File: src/rtl/instr_encoder.sv
// MIPS instruction encoder: mnemonic + fields -> 32-bit word, queued with an address tag.
// Optional branch delay-slot NOP insertion is enabled by defining ENC_DELAY_SLOT_EN.
module instr_encoder #(
    parameter int unsigned   DEPTH     = 4,
    parameter int unsigned   AW        = 8,
    parameter logic [AW-1:0] BASE_ADDR = '0
) (
    input  logic          clock,
    input  logic          reset_n,
    input  logic          in_valid,
    output logic          in_ready,
    input  logic [4:0]    in_mnem,
    input  logic [4:0]    in_rs,
    input  logic [4:0]    in_rt,
    input  logic [4:0]    in_rd,
    input  logic [15:0]   in_imm,
    input  logic [25:0]   in_target,
    output logic          out_valid,
    input  logic          out_ready,
    output logic [AW-1:0] out_addr,
    output logic [31:0]   out_word,
    output logic          illegal,
    output logic [7:0]    illegal_count,
    input  logic          restart,
    output logic          busy
);
    localparam int unsigned PW = (DEPTH > 1) ? $clog2(DEPTH) : 1;
    localparam int unsigned CW = PW + 1;

`ifdef ENC_DELAY_SLOT_EN
    typedef enum logic [1:0] {StRun, StPad, StDrain} state_e;
`else
    typedef enum logic [1:0] {StRun, StDrain} state_e;
`endif

    state_e          state_q;
    logic            ready_en_q;
    logic [PW-1:0]   wptr_q, rptr_q;
    logic [CW-1:0]   cnt_q;
    logic [AW-1:0]   addr_q;
    logic [31:0]     mem_word [DEPTH];
    logic [AW-1:0]   mem_addr [DEPTH];

    logic        empty, full, accept, push_in, push, pop, reload;
    logic        enc_legal;
    logic [31:0] enc_word, push_word;

    function automatic logic [31:0] rtype(input logic [5:0] fn, input logic [4:0] rs,
                                          input logic [4:0] rt, input logic [4:0] rd);
        return {6'h00, rs, rt, rd, 5'd0, fn};
    endfunction

    function automatic logic [31:0] itype(input logic [5:0] op, input logic [4:0] rs,
                                          input logic [4:0] rt, input logic [15:0] imm);
        return {op, rs, rt, imm};
    endfunction

    always_comb begin
        enc_word  = '0;
        enc_legal = 1'b1;
        case (in_mnem)
            5'd0:  enc_word = rtype(6'h04, in_rs, in_rt, in_rd);
            5'd1:  enc_word = rtype(6'h06, in_rs, in_rt, in_rd);
            5'd2:  enc_word = rtype(6'h07, in_rs, in_rt, in_rd);
            5'd3:  enc_word = rtype(6'h08, in_rs, 5'd0, 5'd0);
            5'd4:  enc_word = rtype(6'h20, in_rs, in_rt, in_rd);
            5'd5:  enc_word = rtype(6'h21, in_rs, in_rt, in_rd);
            5'd6:  enc_word = rtype(6'h22, in_rs, in_rt, in_rd);
            5'd7:  enc_word = rtype(6'h23, in_rs, in_rt, in_rd);
            5'd8:  enc_word = rtype(6'h24, in_rs, in_rt, in_rd);
            5'd9:  enc_word = rtype(6'h25, in_rs, in_rt, in_rd);
            5'd10: enc_word = rtype(6'h26, in_rs, in_rt, in_rd);
            5'd11: enc_word = rtype(6'h27, in_rs, in_rt, in_rd);
            5'd12: enc_word = {6'h02, in_target};
            5'd13: enc_word = itype(6'h04, in_rs, in_rt, in_imm);
            5'd14: enc_word = itype(6'h05, in_rs, in_rt, in_imm);
            5'd15: enc_word = itype(6'h06, in_rs, 5'd0, in_imm);
            5'd16: enc_word = itype(6'h07, in_rs, 5'd0, in_imm);
            5'd17: enc_word = itype(6'h08, in_rs, in_rt, in_imm);
            5'd18: enc_word = itype(6'h09, in_rs, in_rt, in_imm);
            5'd19: enc_word = itype(6'h0C, in_rs, in_rt, in_imm);
            5'd20: enc_word = itype(6'h0D, in_rs, in_rt, in_imm);
            5'd21: enc_word = itype(6'h0E, in_rs, in_rt, in_imm);
            5'd22: enc_word = itype(6'h23, in_rs, in_rt, in_imm);
            5'd23: enc_word = itype(6'h2B, in_rs, in_rt, in_imm);
            default: enc_legal = 1'b0;
        endcase
    end

    assign empty     = (cnt_q == '0);
    assign full      = (cnt_q == CW'(DEPTH));
    assign in_ready  = ready_en_q & (state_q == StRun) & ~full;
    assign accept    = in_valid & in_ready;
    assign push_in   = accept & enc_legal;
    assign out_valid = ~empty;
    assign pop       = out_valid & out_ready;
    assign out_word  = mem_word[rptr_q];
    assign out_addr  = mem_addr[rptr_q];
    assign busy      = ~empty | (state_q != StRun);
    assign reload    = empty & ((state_q == StDrain) |
                                ((state_q == StRun) & restart & ~push_in));

`ifdef ENC_DELAY_SLOT_EN
    logic is_branch, pad_push, pend_q;
    assign is_branch = (in_mnem == 5'd3) | ((in_mnem >= 5'd12) & (in_mnem <= 5'd16));
    assign pad_push  = (state_q == StPad) & ~full;
    assign push      = push_in | pad_push;
    assign push_word = pad_push ? 32'h0 : enc_word;
`else
    assign push      = push_in;
    assign push_word = enc_word;
`endif

    always_ff @(posedge clock) begin
        if (push) begin
            mem_word[wptr_q] <= push_word;
            mem_addr[wptr_q] <= addr_q;
        end
    end

    always_ff @(posedge clock or negedge reset_n) begin
        if (!reset_n) begin
            state_q       <= StRun;
            ready_en_q    <= 1'b0;
            wptr_q        <= '0;
            rptr_q        <= '0;
            cnt_q         <= '0;
            addr_q        <= BASE_ADDR;
            illegal       <= 1'b0;
            illegal_count <= '0;
`ifdef ENC_DELAY_SLOT_EN
            pend_q        <= 1'b0;
`endif
        end else begin
            ready_en_q <= 1'b1;
            illegal    <= accept & ~enc_legal;
            if (accept && !enc_legal && illegal_count != 8'hFF) begin
                illegal_count <= illegal_count + 8'd1;
            end
            if (push) begin
                wptr_q <= wptr_q + PW'(1);
                addr_q <= addr_q + AW'(4);
            end else if (reload) begin
                addr_q <= BASE_ADDR;
            end
            if (pop) rptr_q <= rptr_q + PW'(1);
            if (push && !pop) begin
                cnt_q <= cnt_q + CW'(1);
            end else if (!push && pop) begin
                cnt_q <= cnt_q - CW'(1);
            end
            case (state_q)
                StRun: begin
`ifdef ENC_DELAY_SLOT_EN
                    if (push_in && is_branch) begin
                        state_q <= StPad;
                        pend_q  <= restart;
                    end else
`endif
                    // An accept alongside restart keeps the old address, then drains.
                    if (restart && (!empty || push_in)) state_q <= StDrain;
                end
`ifdef ENC_DELAY_SLOT_EN
                StPad: begin
                    if (!full) begin
                        state_q <= (pend_q || restart) ? StDrain : StRun;
                        pend_q  <= 1'b0;
                    end else if (restart) begin
                        pend_q <= 1'b1;
                    end
                end
`endif
                StDrain: if (empty) state_q <= StRun;
                default: state_q <= StRun;
            endcase
        end
    end
endmodule

File: config.mk
export PLATFORM = ihp-sg13g2
export DESIGN_NAME = instr_encoder
export DESIGN_NICKNAME = d
export VERILOG_FILES = /design/src/rtl/instr_encoder.sv
export SDC_FILE = /design/constraint.sdc
export NUM_CORES = 1
export LEC_CHECK = 0
export ABC_AREA = 1
export CAP_MARGIN = 20
export CORE_AREA = 20 20 201 293
export CTS_CLUSTER_SIZE = 8
export DETAILED_ROUTE_END_ITERATION = 16
export DIE_AREA = 0 0 221 313
export DONT_BUFFER_PORTS = 1
export PLACE_DENSITY = 0.49
export SLEW_MARGIN = 20
export SYNTH_ARGS = -nofsm -noshare
export SYNTH_HDL_FRONTEND = slang
export SYNTH_SLANG_ARGS = --single-unit
File: constraint.sdc
create_clock -name clock -period 2.3 [get_ports clock]
set_input_delay 0.345 -clock clock [delete_from_list [all_inputs] [get_ports clock]]
set_output_delay 0.345 -clock clock [all_outputs]
set_load 0.01 [all_outputs]
Word-level counts from Yosys, hierarchy flattened:

Memory sizes are Yosys's and may differ from the RTL's.
Index checks and enable logic that the tools add are counted.

* memories: 2
* bits in registers: 27
* memory bits (writable): 160
* input port bits: 67

Memory list
* mem_word: depth 4, width 32, read ports 1, clocked after memory_dff 0, wr ports 1, line 41 `logic [31:0] mem_word [DEPTH];`
* mem_addr: depth 4, width 8, read ports 1, clocked after memory_dff 0, wr ports 1, line 42 `logic [AW-1:0] mem_addr [DEPTH];`

* reduce and logical (&&, ||, !) cells: 18
* mux-type cells: 11
* add/sub/neg operators: 6
* equal/unequal tests: 28
* bitwise operators: 15

Operators by type and width (number)
* $pmux 32 s24: 1
* $eq 5x4->1 const B: 8
* $eq 5x5->1 const B: 8
* $reduce_or 24->1: 1
* $eq 5x3->1 const B: 4
* $mux 8: 2
* $eq 5x2->1 const B: 2
* $and 1x1->1: 9
* $add 8x1->8 const B: 1
* $add 8x3->8 const B: 1
* $ne 8x8->1 const B: 1
* $mux 3: 2
* $reduce_bool 2->1: 3
* $eq 5x1->1 const B: 1
* $logic_and 1x1->1: 5
* $logic_not 5->1: 1
* $add 2x1->2 const B: 2
* $logic_not 1->1: 4
* $mux 2: 2
* $not 1->1: 4
* $pmux 2 s2: 1
* $add 3x1->3 const B: 1
* $eq 3x3->1 const B: 1
* $logic_not 3->1: 1
* 9 further kinds: 12

Longest topological paths before layout:

Gate-level depths: netlist of run 1.

* depth after elaboration: 11
* gate-level depth with buffers: 10

Worst setup path before layout of run 1:

Ideal clock, no wire load.

* kind: input -> register
* from: input in_mnem[4]
* to: memory mem_word[1][0]
* path slack: 1.115 ns
* buffers on the path: 4
* cell stages on the path: 10
* data arrival time: 1.064 ns
* cells stage by stage: buf_8 > nand2_2 > nand4_1 > buf_4 > nor3_2 > buf_8 > inv_4 > buf_8 > nand2_1 > nand2_1

* word-level cells in the longest chain between the ends: 6
* elaborated cells between the ends (all ways): 30

Ends and longest elaborated chain
* from (decl): line 12 `input logic [4:0] in_mnem,`
* $eq 5x5->1, or another cell as far along: line 61 `case (in_mnem)`
* $reduce_or 24->1 (no line)
* $mux 1: line 61
* $and 1x1->1: line 94 `assign push_in = accept & enc_legal;`
* $mux 1: line 115 `if (push) begin`
* $mux 1 (implied by the code): line 116 `mem_word[wptr_q] <= push_word;`
* to (decl): line 41

Several ways; a longest one is shown, not always the timed one.

Final worst setup path of run 1:

* from: register rptr_q[0]
* to: output out_word[4]

* word-level cells in the longest chain between the ends: 1

Ends and longest elaborated chain
* from (decl): line 38 `logic [PW-1:0] wptr_q, rptr_q;`
* from (signal assigned): line 146 `if (pop) rptr_q <= rptr_q + PW'(1);`
* $mem_v2 4x32
* to (decl): line 21 `output logic [31:0] out_word,`

Every way passes these cells.

==> results of run 1 <==
cell families after synthesis:
kind of cell	synth area share, %
AND/OR/NAND/NOR	22.4
AO/OA/AOI/OAI	14.6
flip-flops	53.0
buffers and inverters	9.21
XOR/XNOR	0.730
other	0.0913
worst paths after layout:
check,endpoint,depth (start not counted),slack (ns)
setup / recovery,out_word[4],6,0.32
hold / removal,addr_q[2],0,0.07
setup reg to reg,mem_word[3][10],8,0.60
hold reg to reg,mem_word[2][14],2,0.29
max in group asynchronous,illegal_count[1],0,2.20
min in group clock,state_q[0],2,0.09
state kept, by name (all words and copies together), names as in the netlist:
name           cells
cnt_q              3
mem_addr          24
ready_en_q         1
mem_word         124
illegal_count      8
addr_q             6
rptr_q             2
state_q            1
wptr_q             2
illegal            1
placed cells by master, fill, tap and decap left out, types with 3 or more instances in the layout:
cell type / count
buf_2: 7
a21oi_1: 160
nor3_2: 5
a22oi_1: 52
o21ai_1: 32
buf_8: 33
nor2_1: 96
dfrbpq_1: 172
tiehi: 149
nand2_2: 12
inv_4: 5
buf_16: 17
inv_1: 66
buf_1: 84
nand2_1: 310
xnor2_1: 6
tielo: 3
nor2b_1: 6
nand3_1: 22
nand4_1: 3
nor2_2: 6
power by group through the flow:
stage / sequential, uW / combinational [uW] / clock, uW
3_5_place_dp: 5990 / 2280 / 0
2_1_floorplan: 5830 / 1630 / 0
5_1_grt: 6040 / 2570 / 3280
6_report: 5950 / 2200 / 3090
4_1_cts: 5960 / 2290 / 3140
3_3_place_gp: 5990 / 2250 / 0
critical path, stage by stage, from the launching register on:
cell      delay (ns)
dfrbpq_1        0.26
inv_1           0.19
buf_2           0.21
buf_1           0.15
buf_1           0.18
nand2_1         0.08
a22oi_1         0.19
layer usage:
| metal | global-route usage (%) | routed length, um | vias to the layer above | share of wire, % |
|---|---|---|---|---|
| Metal5 | 0 | 0 | - | 0 |
| Metal4 | 0.259 | 809 | 0 | 2.4 |
| Metal3 | 9.78 | 13900 | 88 | 41 |
| Metal2 | 17.4 | 19500 | 3147 | 57 |
| Metal1 | - | - | 3782 | - |
metrics by stage:
stage          instance area [um2]  util [%]
3_3_place_gp                 16600      34.3
4_1_cts                      18200      37.6
5_1_grt                      18200      37.6
6_report                     18200      37.6
3_5_place_dp                 16600      34.3
2_1_floorplan                17000         -
final cells by class:
| class | count | area [um2] |
|---|---|---|
| inverter | 61 | 363 |
| multi-input combinational | 718 | 6000 |
| tie | 152 | 1100 |
| fill | 3117 | 30200 |
| timing repair buffer | 93 | 733 |
| clock inverter | 12 | 65.3 |
| sequential | 172 | 8430 |
| clock buffer | 49 | 1500 |
==> flow_metrics.tcl, run 1 <==
set metrics [dict create \
    setup_viol 0 \
    synth_top_cell_by_area "dfrbpq_1" \
    rows 71 \
    instances_no_fill 1257 \
    postCtsResizedCells 0 \
    cts_tree "done" \
    via_count 7017 \
    synthTopCellsByCount "nand2_1, dfrbpq_1, a21oi_1, nor2_1, inv_1" \
    synthFlopType "dfrbpq_1" \
    seq_power_share_pct 53.0 \
    antenna_found_initial 0 \
    worstHoldPathType "primary input to asynchronous set/reset pin" \
    drtAntennaViolNets 0 \
    yosysMostFrequentCell "nand2_1" \
    grt_pass1_wl_mm 51.4 \
    yosysSeqAreaShare_pct 53.0 \
    pwr-share-clk_pct 27.5 \
    combPwrFrac_pct 19.6 \
    cp_max_fo 8 \
    drv_cap 0 \
    cts_root_buf "buf_8" \
    max_freq_mhz 504 \
    r2r-start "cnt_q[0]" \
    cts_setup_buffers 0 \
    overflow 0 \
    numCtsBuffers 49 \
    peakVddDrop_v 0.0147 \
    drt-wirelength-per-cell_um 27.2 \
    synth.cell_area_mm2 0.0159 \
    grt_setup_unrepaired "false" \
    track_usage_pct 6.65 \
    p_sw_uw 2900 \
    insertion_delay_ns 0.38 \
    first_pass_iters 4 \
    hold-worst-slack_ns 0.0659 \
    synth-warning-count 1 \
    cts_hold_buf 0 \
    pin_count 119 \
    finalMaxSlewViolations 0 \
    viasPerCell 5.58 \
    yosys-top-cells-area "dfrbpq_1, nand2_1, a21oi_1" \
    startpoint "rptr_q[0]" \
    outcome "finished with violations" \
    switching_share_pct 25.8 \
    finalCriticalPeriod_ns 1.98 \
    worstSetupStartpointType "flip-flop" \
    total_power_uw 11200 \
    num_antenna_cells 0 \
    coreArea_mm2 0.0484 \
    gp_congestion 0.488 \
    die_w_um 221 \
    worstPathRequired_ns 1.96 \
    area_growth_pct 14.4 \
    dieHeight_um 313 \
    clock_path_buffers 3 \
    ys_types 28 \
    drc 0 \
    synth_top_area_share_pct 53.0 \
    grt_max_degree 25 \
    drt_wl_total_mm 34.2 \
    worstSetupPathType "flip-flop to primary output" \
    dp_hpwl_mm 27.0 \
    dpl_worst_slack_ns 0.521 \
    setup_ws_ns 0.317 \
    violations "fanout limit" \
    p_per_area_mw_per_mm2 618 \
    ys_seq_elements 172 \
    drt_iter0_drc 317 \
    relSlewSlack_pct 79.4 \
    cp.arrival_ns 1.64 \
    dp.cells 1196 \
    clock_skew_ns 0.00754 \
    fin_crit_sh_pct 86.2 \
    initial_utilization_pct 32.8 \
    cts.sinks 172 \
    finalHoldViolations 0 \
    worst_pin_slew_ns 0.516 \
    dieArea_mm2 0.0692 \
    grt_pass1_vias 7145 \
    power.leakage_uw 1.97 \
    setup_tns_ns 0 \
    p_int_uw 8340 \
    port_buffers 0 \
    cts.clk_slew.worst_paths_ns 0.03 \
    end_kind "primary output" \
    drive_gt1_share_pct 7.00 \
    nNetsFinal 1314 \
    cts_max_level 5 \
    drv_fanout 1 \
    syn_area_per_cell_um2 15.6 \
    taps 0 \
    netlist_instances 1020 \
]
Note: power is estimated with default switching activity, not from simulation.
==> run 2: changes to the inputs <==
--- a/config.mk
+++ b/config.mk
@@ -12,7 +12,8 @@
 export DETAILED_ROUTE_END_ITERATION = 16
 export DIE_AREA = 0 0 221 313
 export DONT_BUFFER_PORTS = 1
-export PLACE_DENSITY = 0.49
+export PLACE_DENSITY = 0.5
+export REMOVE_ABC_BUFFERS = 1
 export SLEW_MARGIN = 20
 export SYNTH_ARGS = -nofsm -noshare
 export SYNTH_HDL_FRONTEND = slang
==> constraint.sdc (replaced) <==
create_clock -name clock -period 1.8 [get_ports clock]
set_input_delay 0.27 -clock clock [delete_from_list [all_inputs] [get_ports clock]]
set_output_delay 0.27 -clock clock [all_outputs]
set_load 0.01 [all_outputs]
==> run 2 against run 1 <==
  * Clock skew up 0.00096 ns
  * Sequential share of layout area down 0.53 points
  * Design area is 1.2% higher
  * First-iteration DRC count decreased by 9.8%
  * Count of clock-buffer cells in the layout unchanged
  * Global-route usage hardly changed
  * Sequential power up 27%
  * Utilization increased by 0.44 points
  * Via count increased by 0.91%
  * Worst hold slack lost 0.013 ns
  * The flow still finishes with violations (fanout limit)
  * Sequential cell count stayed put
  * Non-clock buffer count is 13 higher
==> flow_metrics.tcl, run 2 (same netlist as run 1, synthesis figures left out) <==
set metrics [dict create \
    worstSetupStartpointType "flip-flop" \
    overflow 0 \
    largest_reg_flops 124 \
    worstSetupPathType "flip-flop to primary output" \
    grt_pass1_vias 7251 \
    die_w_um 221 \
    gp_congestion 0.512 \
    placed_area_mm2 0.0168 \
    track_usage_pct 6.68 \
    cts_max_level 5 \
    cp_slowest_cell "buf_1" \
    dieArea_mm2 0.0692 \
    first_pass_iters 4 \
    crit_top_cell "buf_1" \
    finalMaxSlewViolations 0 \
    cp_max_fo 8 \
    setup_ws_ns 0.162 \
    antenna_found_initial 0 \
    initial_utilization_pct 32.8 \
    instances_no_fill 1270 \
    p_per_area_mw_per_mm2 788 \
    worst_pin_slew_ns 0.391 \
    hold_depth 2 \
    grt_setup_unrepaired "false" \
    grt_max_degree 25 \
    nNetsFinal 1327 \
    numCtsBuffers 49 \
    taps 0 \
    clock_skew_ns 0.00850 \
    dpl_worst_slack_ns 0.255 \
    viasPerCell 5.58 \
    drt_iter0_drc 286 \
    rr_worst_depth 9 \
    drv_cap 0 \
    outcome "finished with violations" \
    violations "fanout limit" \
    max_freq_mhz 610 \
    fin_area_mm2 0.0184 \
    power.leakage_uw 1.95 \
    drc 0 \
    worstPathRequired_ns 1.53 \
    end_kind "primary output" \
    grt_pass1_wl_mm 51.8 \
    num_antenna_cells 0 \
    pin_count 119 \
    coreArea_mm2 0.0484 \
    final_common_cell "nand2_1" \
    cts_root_buf "buf_8" \
    cp.arrival_ns 1.37 \
    finalHoldViolations 0 \
    drive_gt1_share_pct 9.29 \
    relSlewSlack_pct 84.4 \
    cts.clk_slew.worst_paths_ns 0.03 \
    clock_path_buffers 3 \
    dieHeight_um 313 \
    cts.sinks 172 \
    area_growth_pct 15.7 \
    drt_wl_total_mm 34.3 \
    cts_setup_buffers 0 \
    fin_crit_sh_pct 91.0 \
    via_count 7081 \
    slowest_delay_ns 0.25 \
    dp.cells 1204 \
    cp_cell_sequence "buf_1 > buf_1 > a21oi_1 > a22oi_1 > buf_2" \
    registers.top_by_ff_count "mem_word" \
    hold-worst-slack_ns 0.0532 \
    rows 71 \
    drv_fanout 1 \
    setup_tns_ns 0 \
    port_buffers 0 \
    dp_hpwl_mm 26.1 \
    setup_viol 0 \
    reg_top3 "mem_word x124, mem_addr x24, illegal_count x8" \
    drt-wirelength-per-cell_um 27.0 \
    peakVddDrop_v 0.0145 \
    insertion_delay_ns 0.38 \
    final_cell_mix "nand2_1, dfrbpq_1, a21oi_1, tiehi, nor2_1" \
    finalCriticalPeriod_ns 1.64 \
    worstHoldPathType "primary input to flip-flop" \
    cts_tree "done" \
    drtAntennaViolNets 0 \
]
-- run 2: changes by cell type in the layout (fill, tap and decap cells not counted), sizes merged --
cell         previous run  this run
buf                   142       153
dlygate4sd3             0         2
-- run 2: worst max-delay path, delay by kind of cell, from the launching register on --
family	cells	cell delay, ns
buffers and inverters	3	0.58
DFF	1	0.22
AOI/OAI and AO/OA	2	0.21
-- run 2: path summary, 6_finish.rpt --
path / endpoint / slack [ns] / startpoint
setup / recovery: out_word[29] / 0.16 / rptr_q[1]
hold / removal: mem_word[3][31] / 0.05 / in_mnem[1]
setup reg to reg: mem_word[2][3] / 0.34 / cnt_q[0]
hold reg to reg: mem_word[3][19] / 0.29 / mem_word[3][19]
max in group asynchronous: wptr_q[0] / 0.77 / reset_n
min in group asynchronous: rptr_q[0] / 0.45 / reset_n
-- run 2: what timing repair did --
item | CTS | global route
endpoints found under the hold margin | 25 | 0
hold buffers | 2 | 0
gates resized for setup | 2 | 8
pin swaps | 0 | 0
endpoints found under the setup margin | 3 | 15
-- run 2: power by group --
group	switching, uW	internal [uW]
Sequential	492	7060
Clock	1280	2660
Combinational	1930	1070
Total	3710	10800
-- run 2: cell type report --
type	count	area, um2
clock buffer	49	1500
sequential	172	8430
fill	3140	30000
timing repair buffer	106	942
inverter	61	367
clock inverter	12	65.3
tie	152	1100
multi-input combinational	718	6000
-- run 2: routing by layer --
| metal | up-vias | routed length (um) | global-route usage, % |
|---|---|---|---|
| Metal1 | 3800 | - | - |
| Metal2 | 3208 | 18500 | 16.7 |
| Metal3 | 73 | 15400 | 10.6 |
| Metal4 | 0 | 383 | 0 |
| Metal5 | - | 0 | 0 |
-- run 2: through the flow --
| step | util [%] | total power (uW) |
|---|---|---|
| finish | 38.0 | 14500 |
| global route | 38.0 | 15300 |
| CTS | 37.9 | 14700 |
| detailed placement | 34.6 | 10700 |
| global placement | 34.6 | 10600 |
| floorplan | - | 9400 |
